The PDK used here is IHP SG13G2 with a modified .lib file: the timing, capacitance and power values were changed, while the .lef, .gds and wire RC files are unchanged. All results below are for the modified .lib, and differ from what the original PDK gives.

$ cat config.mk
export PLATFORM = ihp-sg13g2
export DESIGN_NAME = spi_arbiter
export DESIGN_NICKNAME = d
export VERILOG_FILES = /design/src/rtl/spi_arb_pkg.sv /design/src/rtl/spi_arbiter_rr_pick.sv /design/src/rtl/spi_arbiter.sv
export SDC_FILE = /design/constraint.sdc
export NUM_CORES = 1
export LEC_CHECK = 0
export BUFFER_PORTS_ARGS = -buffer_cell sg13g2_buf_2
export CAP_MARGIN = 30
export CORE_AREA = 25 25 88 91
export CTS_CLUSTER_DIAMETER = 120
export DETAILED_ROUTE_END_ITERATION = 10
export DIE_AREA = 0 0 113 116
export LIB_FILES = /design/modified/sg13g2_stdcell_typ_1p20V_25C.lib
export PLACE_DENSITY_LB_ADDON = 0.08
export SETUP_SLACK_MARGIN = 0.3
export SLEW_MARGIN = 20
export SYNTH_ARGS = -nofsm -noshare
export SYNTH_HDL_FRONTEND = slang
export SYNTH_SLANG_ARGS = --single-unit
export TNS_END_PERCENT = 100
$ cat constraint.sdc
create_clock -name clk -period 2.5 [get_ports clk]
set_clock_uncertainty 0.15 [all_clocks]
set_input_delay 0.25 -clock clk [delete_from_list [all_inputs] [get_ports clk]]
set_output_delay 0.25 -clock clk [all_outputs]
set_load 0.01 [all_outputs]
$ cat src/rtl/spi_arb_pkg.sv
// -----------------------------------------------------------------------------
// spi_arb_pkg
// Shared types and helpers for the SPI bus arbiter.
//   state_e    : arbiter state (IDLE = no owner, OWN = one channel holds the bus)
//   ptr_width(): width of an index able to address n items (ceil log2, min 1)
// -----------------------------------------------------------------------------
package spi_arb_pkg;

  typedef enum logic {
    IDLE = 1'b0,
    OWN  = 1'b1
  } state_e;

  function automatic int unsigned ptr_width(input int unsigned n);
    return (n <= 2) ? 1 : $clog2(n);
  endfunction

endpackage

$ cat src/rtl/spi_arbiter_rr_pick.sv
// -----------------------------------------------------------------------------
// rr_pick
// Combinational round-robin picker: selects the first set bit of req at or
// after index ptr, wrapping modulo N_CH.
// Ports:
//   req  : per-channel request vector
//   ptr  : starting index of the search (always < N_CH in use)
//   pick : one-hot selection, all-zero when req is all-zero
// -----------------------------------------------------------------------------
module rr_pick
  import spi_arb_pkg::*;
#(
  parameter int N_CH  = 3,
  parameter int PTR_W = ptr_width(N_CH)
) (
  input  logic [N_CH-1:0]  req,
  input  logic [PTR_W-1:0] ptr,
  output logic [N_CH-1:0]  pick
);

  always_comb begin
    logic found;
    int   idx;
    // NOTE: every combinational output gets a default first so no path
    // through the block leaves it unassigned (which would infer a latch).
    pick  = '0;
    found = 1'b0;
    idx   = 0;
    for (int k = 0; k < N_CH; k++) begin
      idx = (int'(ptr) + k) % N_CH;
      if (!found && req[idx]) begin
        pick[idx] = 1'b1;
        found     = 1'b1;
      end
    end
  end

endmodule

$ cat src/rtl/spi_arbiter.sv
// -----------------------------------------------------------------------------
// spi_arbiter
// Round-robin arbiter granting one of N_CH channels ownership of an SPI bus
// until that channel signals done. The granted channel's bundle is muxed onto
// spi_in.
// Optional feature: define SPI_ARB_TIMEOUT_EN to force release of an owner
// that holds the bus for TIMEOUT cycles without done; a one-cycle timeout
// pulse follows. Without the macro, timeout is tied low and TIMEOUT is unused.
// Ports:
//   clk     : system clock, rising edge
//   rst     : asynchronous active-high reset
//   req     : per-channel request level
//   done    : per-channel end-of-transaction pulse (only the owner's counts)
//   ch_out  : packed channel bundles, channel i at [i*SIZE +: SIZE]
//   grant   : registered one-hot grant, zero when idle
//   spi_in  : bundle of the granted channel, zero when no grant
//   busy    : high while a grant is held
//   timeout : one-cycle pulse after a forced release
// -----------------------------------------------------------------------------
module spi_arbiter
  import spi_arb_pkg::*;
#(
  parameter int N_CH    = 3,
  parameter int SIZE    = 1,
  parameter int TIMEOUT = 1024
) (
  input  logic                 clk,
  input  logic                 rst,
  input  logic [N_CH-1:0]      req,
  input  logic [N_CH-1:0]      done,
  input  logic [N_CH*SIZE-1:0] ch_out,
  output logic [N_CH-1:0]      grant,
  output logic [SIZE-1:0]      spi_in,
  output logic                 busy,
  output logic                 timeout
);

  localparam int PTR_W = ptr_width(N_CH);

  state_e            state_q, state_d;
  logic [N_CH-1:0]   grant_q, grant_d;
  logic [PTR_W-1:0]  ptr_q,   ptr_d;
  logic [PTR_W-1:0]  owner_q, owner_d;
  logic              timeout_q, timeout_d;

  logic [N_CH-1:0]   pick;
  logic [PTR_W-1:0]  pick_idx;
  logic [PTR_W-1:0]  next_ptr;
  logic              owner_done;

  rr_pick #(
    .N_CH  (N_CH),
    .PTR_W (PTR_W)
  ) u_rr_pick (
    .req  (req),
    .ptr  (ptr_q),
    .pick (pick)
  );

  // Binary index of the one-hot pick, stored so the pointer can advance past
  // the owner on release.
  always_comb begin
    pick_idx = '0;
    for (int i = 0; i < N_CH; i++) begin
      if (pick[i]) pick_idx = PTR_W'(i);
    end
  end

  // With a single channel this always yields 0.
  assign next_ptr   = (owner_q == PTR_W'(N_CH - 1)) ? '0 : owner_q + 1'b1;
  assign owner_done = done[owner_q];

`ifdef SPI_ARB_TIMEOUT_EN
  localparam int CNT_W = ptr_width(TIMEOUT);
  logic [CNT_W-1:0] cnt_q, cnt_d;
  logic             hold_expired;
  assign hold_expired = (cnt_q == CNT_W'(TIMEOUT - 1));
`endif

  always_comb begin
    state_d   = state_q;
    grant_d   = grant_q;
    ptr_d     = ptr_q;
    owner_d   = owner_q;
    timeout_d = 1'b0;
`ifdef SPI_ARB_TIMEOUT_EN
    cnt_d     = cnt_q;
`endif
    unique case (state_q)
      IDLE: begin
        // done is ignored here; any request starts a new ownership.
        if (|req) begin
          state_d = OWN;
          grant_d = pick;
          owner_d = pick_idx;
`ifdef SPI_ARB_TIMEOUT_EN
          cnt_d   = '0;
`endif
        end
      end
      OWN: begin
        // The owner's req level is irrelevant while it holds the bus; done
        // wins over an expiring hold on the same edge.
        if (owner_done) begin
          state_d = IDLE;
          grant_d = '0;
          ptr_d   = next_ptr;
        end
`ifdef SPI_ARB_TIMEOUT_EN
        else if (hold_expired) begin
          state_d   = IDLE;
          grant_d   = '0;
          ptr_d     = next_ptr;
          timeout_d = 1'b1;
        end else begin
          cnt_d = cnt_q + 1'b1;
        end
`endif
      end
      default: begin
        state_d = IDLE;
        grant_d = '0;
      end
    endcase
  end

  // NOTE: sequential state uses non-blocking assignments so every register
  // samples the pre-edge value of its neighbours.
  always_ff @(posedge clk or posedge rst) begin
    if (rst) begin
      state_q   <= IDLE;
      grant_q   <= '0;
      ptr_q     <= '0;
      owner_q   <= '0;
      timeout_q <= 1'b0;
    end else begin
      state_q   <= state_d;
      grant_q   <= grant_d;
      ptr_q     <= ptr_d;
      owner_q   <= owner_d;
      timeout_q <= timeout_d;
    end
  end

`ifdef SPI_ARB_TIMEOUT_EN
  always_ff @(posedge clk or posedge rst) begin
    if (rst) cnt_q <= '0;
    else     cnt_q <= cnt_d;
  end
  assign timeout = timeout_q;
`else
  assign timeout = 1'b0;
`endif

  // AND-OR mux keyed on the registered grant; non-granted slices give zero.
  always_comb begin
    spi_in = '0;
    for (int i = 0; i < N_CH; i++) begin
      if (grant_q[i]) spi_in = spi_in | ch_out[i*SIZE +: SIZE];
    end
  end

  assign grant = grant_q;
  assign busy  = |grant_q;

endmodule

$ cat ihp-sg13g2_excerpts/config.mk
# From ihp-sg13g2/config.mk (excerpt)
# The design's config.mk overrides what is set with ?=.
export DONT_USE_CELLS += \
sg13g2_lgcp_1 \
sg13g2_sighold \
sg13g2_slgcp_1 \
sg13g2_dfrbp_2
export IO_PLACER_V ?= Metal2
export IO_PLACER_H ?= Metal3
export MIN_ROUTING_LAYER    ?= Metal2
export MAX_ROUTING_LAYER    ?= Metal5
$ cat ihp-sg13g2_excerpts/tech.lef
# From ihp-sg13g2/lef/sg13g2_tech.lef (excerpt)
LAYER Metal1
  TYPE ROUTING ;
  DIRECTION HORIZONTAL ;
  PITCH 0.42 ;
  WIDTH 0.16 ;
END Metal1
LAYER Metal2
  TYPE ROUTING ;
  DIRECTION VERTICAL ;
  PITCH 0.48 ;
  WIDTH 0.20 ;
END Metal2
LAYER Metal3
  TYPE ROUTING ;
  DIRECTION HORIZONTAL ;
  PITCH 0.42 ;
  WIDTH 0.20 ;
END Metal3
LAYER Metal4
  TYPE ROUTING ;
  DIRECTION VERTICAL ;
  PITCH 0.48 ;
  WIDTH 0.20 ;
END Metal4
LAYER Metal5
  TYPE ROUTING ;
  DIRECTION HORIZONTAL ;
  PITCH 0.42 ;
  WIDTH 0.20 ;
END Metal5
# From ihp-sg13g2/lef/sg13g2_stdcell.lef (excerpt)
SITE CoreSite
  CLASS CORE ;
  SIZE 0.48 BY 3.78 ;
END CoreSite
$ cat ihp-sg13g2_excerpts/setRC.tcl
# From ihp-sg13g2/setRC.tcl (excerpt)
# kohm/um and pF/um, for estimates until the routed wires are extracted.
set_layer_rc -layer Metal2 -resistance 2.53519E-03 -capacitance 1.69121E-04
set_layer_rc -layer Metal3 -resistance 1.54329E-03 -capacitance 1.82832E-04
set_layer_rc -layer Metal4 -resistance 6.31424E-04 -capacitance 1.66454E-04
set_layer_rc -layer Metal5 -resistance 6.84051E-04 -capacitance 8.57431E-05
set_wire_rc -signal -resistance 2.07259E-03 -capacitance 1.73072E-04
set_wire_rc -clock -resistance 2.48603E-03 -capacitance 1.44812E-04
$ cat ihp-sg13g2_excerpts/modified/cells.lib
/* modified .lib (not the original values) */
/* Excerpt of the modified library that the flow read. It holds, for a selection of cell families,
   the type with the most instances after synthesis of run 1. Some cells of the worst setup path
   after layout of run 1 are included. Delay tables are given for some arcs of that path, cut to the
   rows and columns near its slews and loads. Where several tables fit an arc's edges, the slowest
   sets its delay; tables that set no delay on this path are left out. The other tables are samples,
   cut to their first index points. Everything else is left out. */
/* /design/modified/sg13g2_stdcell_typ_1p20V_25C.lib (modified) */
library (sg13g2_stdcell_typ_1p20V_25C) {
  delay_model : table_lookup;
  capacitive_load_unit (1,pf);
  leakage_power_unit : "1pW";
  time_unit : "1ns";
  voltage_unit : "1V";
  nom_voltage : 1.2;
  power_lut_template (POWER_7x7ds1) {
    variable_1 : input_transition_time;
    variable_2 : total_output_net_capacitance;
  }
  lu_table_template (TIMING_DELAY_7x7ds1) {
    variable_1 : input_net_transition;
    variable_2 : total_output_net_capacitance;
  }
  power_lut_template (passive_POWER_7x1ds1) {
    variable_1 : input_transition_time;
  }
  cell (sg13g2_a21o_1) {
    area : 12.7008;
    cell_leakage_power : 178.874;
    pin (X) {
      direction : "output";
      function : "((A1*A2)+B1)";
      timing () {
        related_pin : "A1";
        timing_sense : positive_unate;
        timing_type : combinational;
        cell_rise (TIMING_DELAY_7x7ds1) {
          index_1 ("0.0186, 0.0966, 0.174");
          index_2 ("0.001, 0.0234, 0.039");
          values ( \
            "0.0759226, 0.142372, 0.183745", \
            "0.109644, 0.176211, 0.217564", \
            "0.133543, 0.201166, 0.24255" \
          );
        }
      }
    }
    pin (A1) {
      direction : "input";
      capacitance : 0.00320674;
      rise_capacitance : 0.00319778;
      fall_capacitance : 0.00321572;
    }
    pin (A2) {
      direction : "input";
      capacitance : 0.00331266;
      rise_capacitance : 0.00336464;
      fall_capacitance : 0.00326067;
    }
    pin (B1) {
      direction : "input";
      capacitance : 0.00310532;
      rise_capacitance : 0.00318123;
      fall_capacitance : 0.00302943;
    }
  }
  cell (sg13g2_buf_1) {
    area : 7.2576;
    cell_leakage_power : 241.594;
    pin (X) {
      direction : "output";
      function : "A";
      timing () {
        related_pin : "A";
        timing_sense : positive_unate;
        timing_type : combinational;
        cell_rise (TIMING_DELAY_7x7ds1) {
          index_1 ("0.0186, 0.0966");
          index_2 ("0.001, 0.0234, 0.039");
          values ( \
            "0.0511919, 0.118774, 0.163658", \
            "0.0854635, 0.153705, 0.198661" \
          );
        }
      }
    }
    pin (A) {
      direction : "input";
      capacitance : 0.00190125;
      rise_capacitance : 0.00192589;
      fall_capacitance : 0.0018766;
    }
  }
  cell (sg13g2_dfrbpq_1) {
    area : 48.9888;
    cell_leakage_power : 1041.45;
    pin (Q) {
      direction : "output";
      function : "IQ";
      timing () {
        related_pin : "CLK";
        timing_sense : non_unate;
        timing_type : rising_edge;
        cell_rise (TIMING_DELAY_7x7ds1) {
          index_1 ("0.0186, 0.0966, 0.174");
          index_2 ("0.001, 0.0234");
          values ( \
            "0.203206, 0.288023", \
            "0.252048, 0.337613", \
            "0.285418, 0.370825" \
          );
        }
      }
    }
    pin (CLK) {
      direction : "input";
      capacitance : 0.00329592;
      rise_capacitance : 0.00353353;
      fall_capacitance : 0.00301871;
      internal_power () {
        rise_power (passive_POWER_7x1ds1) {
          index_1 ("0.0186, 0.0966, 0.174");
          values ( \
            "0.0160179, 0.0154577, 0.015496" \
          );
        }
      }
    }
    pin (D) {
      direction : "input";
      capacitance : 0.00168935;
      rise_capacitance : 0.00167734;
      fall_capacitance : 0.00170137;
    }
    pin (RESET_B) {
      direction : "input";
      capacitance : 0.00605313;
      rise_capacitance : 0.00606494;
      fall_capacitance : 0.00604327;
    }
    ff (IQ,IQN) {
      clear : "RESET_B'";
      clocked_on : "CLK";
      next_state : "D";
    }
  }
  cell (sg13g2_inv_1) {
    area : 5.4432;
    cell_leakage_power : 83.7943;
    pin (Y) {
      direction : "output";
      function : "!(A)";
      timing () {
        related_pin : "A";
        timing_sense : negative_unate;
        timing_type : combinational;
        cell_rise (TIMING_DELAY_7x7ds1) {
          index_1 ("0.0186, 0.0966, 0.174");
          index_2 ("0.001, 0.0234");
          values ( \
            "0.0230325, 0.0950845", \
            "0.0446134, 0.142664", \
            "0.0553944, 0.180354" \
          );
        }
      }
    }
    pin (A) {
      direction : "input";
      capacitance : 0.0030395;
      rise_capacitance : 0.00309435;
      fall_capacitance : 0.00298465;
    }
  }
  cell (sg13g2_mux2_1) {
    area : 18.144;
    cell_leakage_power : 371.972;
    pin (X) {
      direction : "output";
      function : "(!S*A0)+(S*A1)";
      timing () {
        related_pin : "S";
        timing_sense : negative_unate;
        timing_type : combinational;
        when : "(A0 * !A1)";
        cell_fall (TIMING_DELAY_7x7ds1) {
          index_1 ("0.0186, 0.0966, 0.174");
          index_2 ("0.001, 0.0234");
          values ( \
            "0.19405, 0.286558", \
            "0.240789, 0.333196", \
            "0.270572, 0.362814" \
          );
        }
      }
      internal_power () {
        related_pin : "S";
        rise_power (POWER_7x7ds1) {
          index_1 ("0.0186, 0.0966");
          index_2 ("0.001, 0.0234");
          values ( \
            "0.011709, 0.0122", \
            "0.0115912, 0.0120573" \
          );
        }
      }
    }
    pin (A0) {
      direction : "input";
      capacitance : 0.00336447;
      rise_capacitance : 0.00341584;
      fall_capacitance : 0.00331308;
    }
    pin (A1) {
      direction : "input";
      capacitance : 0.00349038;
      rise_capacitance : 0.00354155;
      fall_capacitance : 0.00343921;
    }
    pin (S) {
      direction : "input";
      capacitance : 0.00611088;
      rise_capacitance : 0.00616687;
      fall_capacitance : 0.00605488;
    }
  }
  cell (sg13g2_mux2_2) {
    area : 19.9584;
    pin (X) {
      direction : "output";
      function : "(!S*A0)+(S*A1)";
      timing () {
        related_pin : "A0";
        timing_sense : positive_unate;
        timing_type : combinational;
        cell_fall (TIMING_DELAY_7x7ds1) {
          index_1 ("0.0186, 0.0966");
          index_2 ("0.001, 0.0468");
          values ( \
            "0.164282, 0.287864", \
            "0.21083, 0.334733" \
          );
        }
      }
    }
    pin (A0) {
      direction : "input";
      capacitance : 0.00335422;
      rise_capacitance : 0.00340198;
      fall_capacitance : 0.00330645;
    }
    pin (A1) {
      direction : "input";
      capacitance : 0.00347908;
      rise_capacitance : 0.003527;
      fall_capacitance : 0.00343115;
    }
    pin (S) {
      direction : "input";
      capacitance : 0.00610104;
      rise_capacitance : 0.00615721;
      fall_capacitance : 0.00604486;
    }
  }
  cell (sg13g2_nand2_2) {
    area : 10.8864;
    pin (Y) {
      direction : "output";
      function : "!(A*B)";
      timing () {
        related_pin : "B";
        timing_sense : negative_unate;
        timing_type : combinational;
        cell_rise (TIMING_DELAY_7x7ds1) {
          index_1 ("0.0186, 0.0966");
          index_2 ("0.001, 0.0468");
          values ( \
            "0.0228898, 0.084002", \
            "0.0453586, 0.124159" \
          );
        }
      }
    }
    pin (A) {
      direction : "input";
      capacitance : 0.00570345;
      rise_capacitance : 0.0057979;
      fall_capacitance : 0.00560901;
    }
    pin (B) {
      direction : "input";
      capacitance : 0.00582739;
      rise_capacitance : 0.00607136;
      fall_capacitance : 0.00558343;
    }
  }
  cell (sg13g2_nand4_1) {
    area : 10.8864;
    cell_leakage_power : 108.055;
    pin (Y) {
      direction : "output";
      function : "!(A*B*C*D)";
    }
    pin (A) {
      direction : "input";
      capacitance : 0.00292845;
      rise_capacitance : 0.00296052;
      fall_capacitance : 0.00289637;
    }
    pin (B) {
      direction : "input";
      capacitance : 0.00307055;
      rise_capacitance : 0.00316912;
      fall_capacitance : 0.00297196;
    }
    pin (C) {
      direction : "input";
      capacitance : 0.00308965;
      rise_capacitance : 0.00320119;
      fall_capacitance : 0.00297811;
    }
    pin (D) {
      direction : "input";
      capacitance : 0.00305933;
      rise_capacitance : 0.0031837;
      fall_capacitance : 0.00293497;
    }
  }
  cell (sg13g2_nor2_1) {
    area : 7.2576;
    cell_leakage_power : 112.776;
    pin (Y) {
      direction : "output";
      function : "!(A+B)";
      timing () {
        related_pin : "A";
        timing_sense : negative_unate;
        timing_type : combinational;
        cell_rise (TIMING_DELAY_7x7ds1) {
          index_1 ("0.0186, 0.0966, 0.174");
          index_2 ("0.001, 0.0234");
          values ( \
            "0.0478206, 0.197125", \
            "0.0747961, 0.232606", \
            "0.0894535, 0.263563" \
          );
        }
      }
    }
    pin (A) {
      direction : "input";
      capacitance : 0.00279743;
      rise_capacitance : 0.00277121;
      fall_capacitance : 0.00282365;
    }
    pin (B) {
      direction : "input";
      capacitance : 0.00268554;
      rise_capacitance : 0.00275335;
      fall_capacitance : 0.00261771;
    }
  }
  cell (sg13g2_o21ai_1) {
    area : 9.072;
    cell_leakage_power : 192.493;
    pin (Y) {
      direction : "output";
      function : "!((A1+A2)*B1)";
      timing () {
        related_pin : "A1";
        timing_sense : negative_unate;
        timing_type : combinational;
        cell_rise (TIMING_DELAY_7x7ds1) {
          index_1 ("0.0186, 0.0966, 0.174");
          index_2 ("0.001, 0.0234");
          values ( \
            "0.0608258, 0.203501", \
            "0.086767, 0.232989", \
            "0.103634, 0.258226" \
          );
        }
      }
      internal_power () {
        related_pin : "B1";
        rise_power (POWER_7x7ds1) {
          index_1 ("0.0186, 0.0966, 0.174");
          index_2 ("0.001, 0.0234");
          values ( \
            "0.0017434, 0.00227209", \
            "0.00158552, 0.00202911", \
            "0.00173816, 0.0018802" \
          );
        }
      }
    }
    pin (A1) {
      direction : "input";
      capacitance : 0.00320297;
      rise_capacitance : 0.00329097;
      fall_capacitance : 0.00311497;
    }
    pin (A2) {
      direction : "input";
      capacitance : 0.00317357;
      rise_capacitance : 0.00335116;
      fall_capacitance : 0.00299598;
    }
    pin (B1) {
      direction : "input";
      capacitance : 0.00304915;
      rise_capacitance : 0.00313464;
      fall_capacitance : 0.00296366;
    }
  }
  cell (sg13g2_or2_1) {
    area : 9.072;
    cell_leakage_power : 127.533;
    pin (X) {
      direction : "output";
      function : "(A+B)";
      timing () {
        related_pin : "A";
        timing_sense : positive_unate;
        timing_type : combinational;
        cell_rise (TIMING_DELAY_7x7ds1) {
          index_1 ("0.0186, 0.0966, 0.174");
          index_2 ("0.001, 0.0234");
          values ( \
            "0.0484754, 0.105213", \
            "0.0804361, 0.137624", \
            "0.101047, 0.158983" \
          );
        }
      }
    }
    pin (A) {
      direction : "input";
      capacitance : 0.00249344;
      rise_capacitance : 0.00248389;
      fall_capacitance : 0.00250297;
    }
    pin (B) {
      direction : "input";
      capacitance : 0.00232009;
      rise_capacitance : 0.00237245;
      fall_capacitance : 0.00226772;
    }
  }
  cell (sg13g2_tielo) {
    area : 7.2576;
    cell_leakage_power : 65.3682;
    pin (L_LO) {
      direction : "output";
      function : "0";
    }
  }
}
(results with the modified .lib)
* The excerpt's cells in the synthesized netlist of run 1
Cells by type:
- dfrbpq_1 | count 8, total area 391.9 um^2
- o21ai_1 | count 8, total area 72.6 um^2
- inv_1 | count 8, total area 43.5 um^2
- nor2_1 | count 5, total area 36.3 um^2
- mux2_1 | count 3, total area 54.4 um^2
- nand4_1 | count 2, total area 21.8 um^2
- or2_1 | count 2, total area 18.1 um^2
- mux2_2 | count 1, total area 20.0 um^2
- a21o_1 | count 1, total area 12.7 um^2
- nand2_2 | count 1, total area 10.9 um^2
- buf_1 | count 1, total area 7.3 um^2
- tielo | count 1, total area 7.3 um^2
- other types (7) | count 11, total area 99.8 um^2
- all cells | count 52, total area 796.5 um^2

* Worst setup path after layout of run 1, arc by arc
Loads are pin plus wire capacitance. Wire resistance can move a delay away from a plain table lookup.
Start of the path: path kind reg-to-reg, launch clock arrival 0.1520 ns
Arc by arc:
- dfrbpq_1 | arc CLK -> Q, edge in and out rise -> rise, input wire delay 0.0000 ns, input slew 0.0512 ns, load 0.0186 pF, cell delay 0.2903 ns
- mux2_1 | arc S -> X, edge in and out rise -> fall, input wire delay 0.0001 ns, input slew 0.1080 ns, load 0.0048 pF, cell delay 0.2610 ns
- mux2_2 | arc A0 -> X, edge in and out fall -> fall, input wire delay 0.0000 ns, input slew 0.0551 ns, load 0.0131 pF, cell delay 0.2186 ns
- nand2_2 | arc B -> Y, edge in and out fall -> rise, input wire delay 0.0001 ns, input slew 0.0701 ns, load 0.0141 pF, cell delay 0.0585 ns
- mux2_1 | arc S -> X, edge in and out rise -> fall, input wire delay 0.0001 ns, input slew 0.0484 ns, load 0.0021 pF, cell delay 0.2164 ns
At the end point: arrival time 1.1972 ns, required time 2.3527 ns, slack 1.1555 ns

(results with the modified .lib)
==> results of run 1 <==
## routing by layer
layer / global-route usage, % / share of wire, % / wire length [um] / up-vias
Metal1: - / - / - / 211
Metal2: 5.591 / 57 / 1000 / 160
Metal3: 2.660 / 42 / 737 / 2
Metal4: 0 / 0.46 / 8 / 0
Metal5: 0 / 0 / 0 / -
## final cells by class
cell class	instances	area, um2
fillers	293	3057
flip-flops and latches	8	391.9
multi-input cells	34	346.6
repair buffers	15	136.1
inverters	8	43.55
clock buffers	3	27.22
tie cells	1	7.258
## power groups by stage
stage / Clock [uW] / Sequential [uW] / Combinational, uW
finish: 69.9 / 399 / 202
global route: 77.7 / 407 / 227
CTS: 72.1 / 400 / 207
detailed placement: 0 / 404 / 205
global placement: 0 / 406 / 209
floorplan: 0 / 398 / 128
## flip-flops by register name, indices dropped and copies added, names as in the netlist
| signal | cells |
|---|---|
| grant | 3 |
| state_q | 1 |
| ptr_q | 2 |
| owner_q | 2 |
## worst max-delay path: cells and delay by family (launching register included)
kind | cells | cell delay, ns
multiplexers | 3 | 0.70
AND/OR/NAND/NOR | 1 | 0.06
flip-flops | 1 | 0.29
## per-stage QoR
stage | setup WS [ns] | util [%] | power [uW] | hold slack [ns] | instance area (um2)
after floorplan | 1.216 | - | 526.3 | 0.2072 | 796.5
after global placement | 1.194 | 23.08 | 615.0 | 0.2439 | 925.3
after detailed placement | 1.159 | 23.08 | 609.4 | 0.2469 | 925.3
after CTS | 1.149 | 23.76 | 679.0 | 0.1418 | 952.6
after global routing | 1.086 | 23.76 | 711.4 | 0.1401 | 952.6
final | 1.155 | 23.76 | 670.6 | 0.1456 | 952.6
## path summary, 6_finish.rpt
| path | startpoint | to | cells after the start |
|---|---|---|---|
| max in group asynchronous | rst | owner_q[0]$_DFFE_PP0P_ | 2 |
| min in group asynchronous | rst | grant[1]$_DFFE_PP0P_ | 2 |
| hold / removal | req[0] | grant[0]$_DFFE_PP0P_ | 3 |
| setup reg to reg | owner_q[0]$_DFFE_PP0P_ | ptr_q[0]$_DFFE_PP0P_ | 4 |
| hold reg to reg | grant[2]$_DFFE_PP0P_ | grant[2]$_DFFE_PP0P_ | 2 |
| setup / recovery | owner_q[0]$_DFFE_PP0P_ | ptr_q[0]$_DFFE_PP0P_ | 4 |
## cell usage in the layout, fill, tap and decap left out
cell and n:
nand2b_1 2, o21ai_1 8, nor2_1 5, nand2_1 1
nor3_1 1, nor2b_1 4, a21o_1 1, a21oi_1 1
inv_1 8, mux2_2 1, nand3_1 1, dfrbpq_1 8
or2_1 2, nand4_1 2, nand2_2 1, buf_2 18
a22oi_1 1, mux2_1 3, tielo 1
## cells by family (layout without fill, tap and decap cells)
kind of cell / Yosys count / in the layout / synth area share, %
AND/OR/NAND/NOR: 19 / 19 / 20.96
AO/OA/AOI/OAI: 11 / 11 / 13.21
buffers and inverters: 9 / 26 / 6.378
flip-flops: 8 / 8 / 49.21
multiplexers: 4 / 4 / 9.340
other: 1 / 1 / 0.9112
==> run summary, run 1 <==
Outcome -> completed
Initial antenna violation count -> 0
Row cnt -> 17
Worst skew pair latency -> 0.15 ns
Via total after detailed routing -> 373
Commonest cells post-synth -> 8 x dfrbpq_1, 8 x inv_1, 8 x o21ai_1
Cells after Synth -> 52
Primary FF master, synth -> dfrbpq_1
Pins over their fanout limit -> 0
DR iter-0 viols -> 16
Final non-filler cell total -> 69
Hold Vio Cnt, Final -> 0
Number of vias per cell -> 5.406
Worst Hold Class -> in -> reg
Sequential fraction of the synthesis area -> 49.21%
Drt total wl -> 1746 um
Layout Nets -> 82
Critical path cell sequence -> mux2_1 -> mux2_2 -> nand2_2 -> mux2_1
H-tree lvl count -> 1
Clock Sinks -> 8
Core area -> 4010 um2
Share of cells above drive strength 1 -> 28.99%
Switching pwr -> 147.6 uW
Die area -> 13110 um2
Internal power -> 522.7 uW
Biggest cell delay along the critical path -> 0.29 ns
Max clock buf depth -> 2
# hold bufs at CTS -> 0
Synthesis-to-finish area growth -> 19.59%
Worst path arrival time -> 1.20 ns
Seq pwr share -> 59.5%
Largest area contributor in the netlist -> dfrbpq_1
Drt drc -> 0
Ys Warns -> 1
Leakage power -> 0.2270 uW
Worst Max-Slew Pin Slew -> 0.2822 ns
CP max stage cell -> dfrbpq_1
Global-route wire length before repair -> 2700 um
HPWL Detailed -> 1496 um
Unrepaired setup endpoints after global routing -> no
Most frequent CP cell -> mux2_1
Combinational power share -> 30.1%
Gr ovfl total -> 0
Final period utilization -> 53.78%
Antenna diodes -> 0
IO Port Bufs -> 15
Peak VDD IR -> 0.001560 V
Mapped Avg Cell Area -> 15.32 um2
Starting density of the core -> 19.86%
CTS Root Cell -> buf_2
Synth area leaders -> dfrbpq_1 49%, o21ai_1 9.1%, mux2_1 6.8%
Placed Cells -> 66
Clock transition at path regs -> 0.05 ns
Net count after synthesis -> 63
Setup bufs post-CTS -> 0
Switching Fraction -> 22.02%
Slew Viols, Final -> 0
Post-Syn Area -> 796.5 um2
Antenna Nets Post-Route -> 0
Setup TNS -> 0 ns
Total track usage -> 1.988%
Vias in the first global route -> 389
Die span in y -> 116 um
CTS Buf Count -> 3
Finish-stage setup viols -> 0
Yosys reg bits -> 8
Top-area cell type share of the netlist area -> 49.21%
Largest net degree at the start of global routing -> 9
TritonCTS clock tree -> done
TAP cells -> 0
Clk pwr share -> 10.4%
Yosys cell types -> 19
Die Width -> 113 um
Post-CTS Resized -> 0
IO Count -> 17
P per Cell Area -> 704.0 nW/um2
Worst path required time -> 2.35 ns
CP startpoint kind -> flip-flop
Fmax -> 743.8 MHz
Routed WL per cell -> 25.30 um
Reg2Reg Setup Slack -> 1.16 ns
First-pass DRT Iterations -> 2
WS Path Type -> reg -> reg
Placer Congestion -> 0.5100
Peak fanout along the critical path -> 4
Final critical-path required period -> 1.345 ns
Crit. End Element -> flip-flop
Total of max-cap violations -> 0
Rel. slew slack -> 88.75%
Note: power is estimated with default switching activity, not from simulation.
==> run 2: changes to the inputs <==
Clock period 2.5 ns to 1.2 ns, I/O delays scaled along.
(results with the modified .lib)
==> run 2 against run 1 <==
First-iteration DRC count decreased by 6.3%. Largest cell class unchanged. Critical path type unchanged. Worst hold slack got worse by 0.13 ns. Cell count is 19% higher. Die area is the same. The run now ends with setup timing unresolved. Via count increased by 6.2%. Sequential share of layout area fell by 3.5 points. Highest routed layer unchanged. Critical path depth stayed put. Cell area rose by 13%. Core utilization is 3.1 points higher.
==> run summary, run 2 (synthesis results as in run 1) <==
Outcome -> finished, violations left
Failing checks -> setup timing
Reg2reg path depth -> 4
Worst path arrival time -> 1.13 ns
Fillers -> 292
Pins over their fanout limit -> 0
DR iter-0 viols -> 15
Via total after detailed routing -> 396
Worst Slack Setup Final -> -0.07134 ns
Slew Viols, Final -> 0
Power Total -> 1566 uW
Register area -> 404.6 um2
Vias in the first global route -> 431
Antenna Nets Post-Route -> 0
Starting density of the core -> 19.86%
R2R Path End -> ptr_q[1]$_DFFE_PP0P_
P per Cell Area -> 1456 nW/um2
Layout Nets -> 94
Metal4 routed WL -> 3 um
Critical Path End -> ptr_q[1]$_DFFE_PP0P_
Most common cell after layout, fill and taps aside -> buf_2
Antenna diodes -> 0
WP depth -> 4
Reg2Reg Setup Slack -> -0.07 ns
Worst Hold Class -> in -> reg
IO Port Bufs -> 15
HPWL Detailed -> 1502 um
Metal3 WL -> 749 um
CP startpoint kind -> flip-flop
Number of vias per cell -> 4.829
Share of cells above drive strength 1 -> 40.24%
First-pass DRT Iterations -> 4
Hold Vio Cnt, Final -> 0
CTS Buf Count -> 3
Synthesis-to-finish area growth -> 35.08%
Highest routed layer -> Metal4
Row cnt -> 17
Total of max-cap violations -> 0
Biggest cell delay along the critical path -> 0.26 ns
Number of flip-flops in the largest register -> 3
Leakage power -> 0.2201 uW
Drt total wl -> 1851 um
Worst skew pair latency -> 0.16 ns
Unrepaired setup endpoints after global routing -> yes
Gr ovfl total -> 0
Final non-filler cell total -> 82
Clock transition at path regs -> 0.06 ns
CP top delay family -> multiplexers
WS Path Type -> reg -> reg
Die Width -> 113 um
Crit. End Element -> flip-flop
Max clock buf depth -> 2
Rel. slew slack -> 88.43%
Critical path cell sequence -> mux2_1 -> mux2_2 -> nand2_2 -> mux2_1
Core area -> 4010 um2
Finish-stage setup viols -> 6
Placer Congestion -> 0.5067
Final period utilization -> 105.9%
Die area -> 13110 um2
Die span in y -> 116 um
Peak VDD IR -> 0.002116 V
Fmax -> 786.6 MHz
Placed Cells -> 70
H-tree lvl count -> 1
Worst Max-Slew Pin Slew -> 0.2902 ns
Worst Setup SP -> owner_q[0]$_DFFE_PP0P_
Initial antenna violation count -> 0
Total track usage -> 2.137%
Most frequent CP cell -> mux2_1
Drt drc -> 0
Final critical-path required period -> 1.271 ns
TAP cells -> 0
Global-route wire length before repair -> 2923 um
Metal2 wire length -> 1098 um
Largest net degree at the start of global routing -> 9
Clock Sinks -> 8
CP max stage cell -> dfrbpq_2
IO Count -> 17
Multi-input logic area -> 355.6 um2
Peak fanout along the critical path -> 3
Worst path required time -> 1.06 ns
TritonCTS clock tree -> done
Bufs and invs on worst path -> 0
Most frequent cells in the layout -> 19 x buf_2, 12 x buf_1, 8 x o21ai_1
Routed WL per cell -> 22.57 um
Reg2reg start -> owner_q[0]$_DFFE_PP0P_
CTS Root Cell -> buf_2
run 2: changes by cell type in the layout (fill, tap and decap cells not counted), sizes merged:
cell | before | now
buf | 18 | 31
run 2: layout make-up:
| type | instances | area share, % |
|---|---|---|
| inverter | 8 | 4.553 |
| tie | 1 | 0.6745 |
| sequential | 8 | 37.61 |
| multi-input combinational | 34 | 33.05 |
| clock buffer | 4 | 3.204 |
| timing repair buffer | 27 | 20.91 |
run 2: timing repair:
item	in CTS	in global routing
endpoints found under the setup margin	10	12
resized for setup	7	5
hold buffers	0	0
setup buffers	7	1
pin swaps	4	4
run 2: per-stage QoR:
stage	instance area (um2)	setup slack (ns)	hold WS [ns]	TNS, ns	util (%)
floorplan	798.3	-0.05534	0.07722	-0.1107	-
detailed placement	956.2	-0.06311	0.1829	-0.1579	23.85
finish	1076	-0.07134	0.01202	-0.2314	26.83
global placement	956.2	-0.04697	0.1884	-0.1079	23.85
CTS	1058	-0.07195	0.005457	-0.2801	26.38
global route	1076	-0.1169	0.01996	-0.5446	26.83
run 2: worst min-delay path by stage:
| stage | cells past startpoint | to | startpoint |
|---|---|---|---|
| finish | 3 | grant[0]$_DFFE_PP0P_ | req[0] |
| global route | 3 | grant[0]$_DFFE_PP0P_ | req[0] |
| CTS | 3 | grant[0]$_DFFE_PP0P_ | req[0] |
| detailed placement | 3 | grant[0]$_DFFE_PP0P_ | req[0] |
| global placement | 3 | grant[0]$_DFFE_PP0P_ | req[0] |
| floorplan | 2 | grant[0]$_DFFE_PP0P_ | req[0] |
run 2: layer usage:
layer,GRT usage [%],vias to the layer above
Metal1,-,236
Metal2,5.380,158
Metal3,3.359,2
Metal4,0,0
Metal5,0,-
run 2: report_power, final:
group | switching [uW] | internal (uW)
Clock | 64.4 | 104
Sequential | 61.1 | 785
Combinational | 214 | 338
Total | 340 | 1230
run 2: worst register-to-register path, stage delays in order, from the launching register on:
cell	delay [ns]
dfrbpq_2	0.26
mux2_1	0.22
mux2_2	0.22
nand2_2	0.06
mux2_1	0.22
==> run 3: changes to the inputs <==
Settings changed: SYNTH_HIERARCHICAL from default to 1.
(results with the modified .lib)
==> run 3 against run 2 <==
Worst setup slack gained 0.17 ns. The run now ends clean. Maximum frequency increased by 15%. Flip-flop and latch count is the same. Register-to-register slack improved by 0.17 ns. First-iteration DRC count increased by 6.7%. Via count up 29%. Critical path type unchanged.
==> run summary, run 3 <==
Drt drc -> 0
Finish-stage setup viols -> 0
Max clock buf depth -> 2
Mux contribution to synthesized area -> 6.654%
Antenna Nets Post-Route -> 0
Post-synthesis compound-gate area fraction -> 24.11%
Row cnt -> 17
HPWL Detailed -> 1704 um
CP top delay family -> flip-flops
Metal4 routed WL -> 0 um
Placed Cells -> 79
# hold bufs at CTS -> 0
Fillers -> 288
Synth area leaders -> dfrbpq_1 45%, o21ai_1 15%, inv_1 6.2%
Largest net degree at the start of global routing -> 9
Most common cell after layout, fill and taps aside -> buf_2
Top-area cell type share of the netlist area -> 44.91%
Switching Fraction -> 24.07%
Most frequent cells in the layout -> 22 x buf_2, 14 x o21ai_1, 11 x buf_1
Worst path arrival time -> 0.96 ns
Core area -> 4010 um2
Pins over their fanout limit -> 0
TritonCTS clock tree -> done
Internal power -> 1207 uW
Post-Syn Area -> 872.7 um2
Leakage power -> 0.2149 uW
Sequential fraction of the synthesis area -> 44.91%
Register area -> 401.0 um2
IO Port Bufs -> 15
IO Count -> 17
Clk pwr share -> 10.9%
Highest routed layer -> Metal3
Count leader, synth -> o21ai_1
Final critical-path required period -> 1.103 ns
Peak fanout along the critical path -> 3
Final period utilization -> 91.92%
Commonest cells post-synth -> 14 x o21ai_1, 10 x inv_1, 8 x dfrbpq_1
Placer Congestion -> 0.5059
Largest area contributor in the netlist -> dfrbpq_1
CTS Root Cell -> buf_2
Mapped Avg Cell Area -> 14.55 um2
Ys Warns -> 4
Global-route wire length before repair -> 3477 um
Switching pwr -> 382.7 uW
Worst Slack Setup Final -> 0.09695 ns
Yosys reg bits -> 8
Peak VDD IR -> 0.005528 V
Slew Viols, Final -> 0
Die Width -> 113 um
Hold Vio Cnt, Final -> 0
Bufs and invs on worst path -> 0
Synthesis-to-finish area growth -> 35.14%
CTS Buf Count -> 3
XOR/XNOR share of the synthesized area -> 0%
Antenna diodes -> 0
Clock Sinks -> 8
Net count after synthesis -> 71
Unrepaired setup endpoints after global routing -> yes
Rel. slew slack -> 87.35%
Die span in y -> 116 um
H-tree lvl count -> 1
Number of vias per cell -> 5.554
Cells after Synth -> 60
Primary FF master, synth -> dfrbpq_1
Seq pwr share -> 52.6%
Dpl ws -> 0.05609 ns
Multi-input logic area -> 437.3 um2
CP max stage cell -> dfrbpq_2
TAP cells -> 0
Share of cells above drive strength 1 -> 41.30%
Simple-gate share of the synthesized area -> 16.43%
Metal3 WL -> 1085 um
Worst Hold Class -> in -> reg
Die area -> 13110 um2
DR iter-0 viols -> 16
Via total after detailed routing -> 511
Main combinational cell family by area after synthesis -> compound AO/OA/AOI/OAI gates
Biggest cell delay along the critical path -> 0.26 ns
Total track usage -> 2.552%
CP startpoint kind -> flip-flop
P per Cell Area -> 1348 nW/um2
Setup TNS -> 0 ns
WS Path Type -> reg -> reg
Clock transition at path regs -> 0.06 ns
Total of max-cap violations -> 0
Gr ovfl total -> 0
Final non-filler cell total -> 92
Combinational power share -> 36.6%
Fmax -> 906.6 MHz
First-pass DRT Iterations -> 4
Worst path required time -> 1.06 ns
Metal2 wire length -> 1093 um
Layout Nets -> 104
Vias in the first global route -> 548
Critical path cell sequence -> nor2b_2 -> a221oi_1 -> mux2_2 -> nand2_1 -> o21ai_1
Yosys cell types -> 19
Outcome -> completed
Initial antenna violation count -> 0
Routed WL per cell -> 23.68 um
Worst skew pair latency -> 0.16 ns
Drt total wl -> 2179 um
Number of flip-flops in the largest register -> 3
Starting density of the core -> 21.76%
Worst Max-Slew Pin Slew -> 0.3171 ns
Crit. End Element -> flip-flop
## run 3: per-stage QoR
step / power (uW) / hold WS, ns / util (%) / instance area [um2]
finish: 1590 / 0.1409 / 29.41 / 1179
global route: 1682 / 0.1502 / 29.41 / 1179
CTS: 1600 / 0.1370 / 29.41 / 1179
detailed placement: 1329 / 0.2464 / 26.29 / 1054
global placement: 1338 / 0.2586 / 26.29 / 1054
floorplan: 1105 / 0.1565 / - / 889.1
## run 3: final timing paths
path / startpoint / end / cells past startpoint / slack [ns]
hold reg to reg: owner_q[0]$_DFFE_PP0P_ / ptr_q[0]$_DFFE_PP0P_ / 1 / 0.25
max in group asynchronous: rst / ptr_q[1]$_DFFE_PP0P_ / 2 / 0.53
min in group asynchronous: rst / grant[0]$_DFFE_PP0P_ / 2 / 0.34
setup reg to reg: ptr_q[0]$_DFFE_PP0P_ / grant[0]$_DFFE_PP0P_ / 5 / 0.1
setup / recovery: ptr_q[0]$_DFFE_PP0P_ / grant[0]$_DFFE_PP0P_ / 5 / 0.1
hold / removal: req[1] / owner_q[0]$_DFFE_PP0P_ / 6 / 0.14
## run 3: logic make-up (layout without fill, tap and decap cells)
kind of cell | after synthesis | after routing
AOI/OAI and AO/OA | 22 | 22
buffers and inverters | 11 | 43
DFF | 8 | 8
muxes | 3 | 3
other | 1 | 1
and+or+nand+nor | 15 | 15
## run 3: timing repair
action	CTS	global route
setup endpoints to repair	10	11
gates resized for setup	7	0
setup buffers	9	0
pin swaps	4	1
hold endpoints to repair	0	0
## run 3: final cells by class
type | count | area share [%]
timing repair buffer | 29 | 20.77
inverter | 10 | 4.615
clock buffer | 4 | 2.923
multi-input combinational | 40 | 37.08
sequential | 8 | 34.00
tie | 1 | 0.6154
## run 3: worst register-to-register path, stage by stage, from the launching register on
cell and delay [ns]:
dfrbpq_2 0.26, nor2b_2 0.10, a221oi_1 0.13, mux2_2 0.20
nand2_1 0.05, o21ai_1 0.04
## run 3: metal layers
metal,global-route usage [%],vias to the layer above
Metal3,4.479,0
Metal4,0,0
Metal1,-,272
Metal2,5.837,239
Metal5,0,-
## run 3: power by group through the flow
stage	combinational [uW]	sequential [uW]	clock, uW
final	581	836	173
after global routing	640	849	193
after CTS	588	837	176
after detailed placement	475	854	0
after global placement	486	852	0
after floorplan	262	843	0
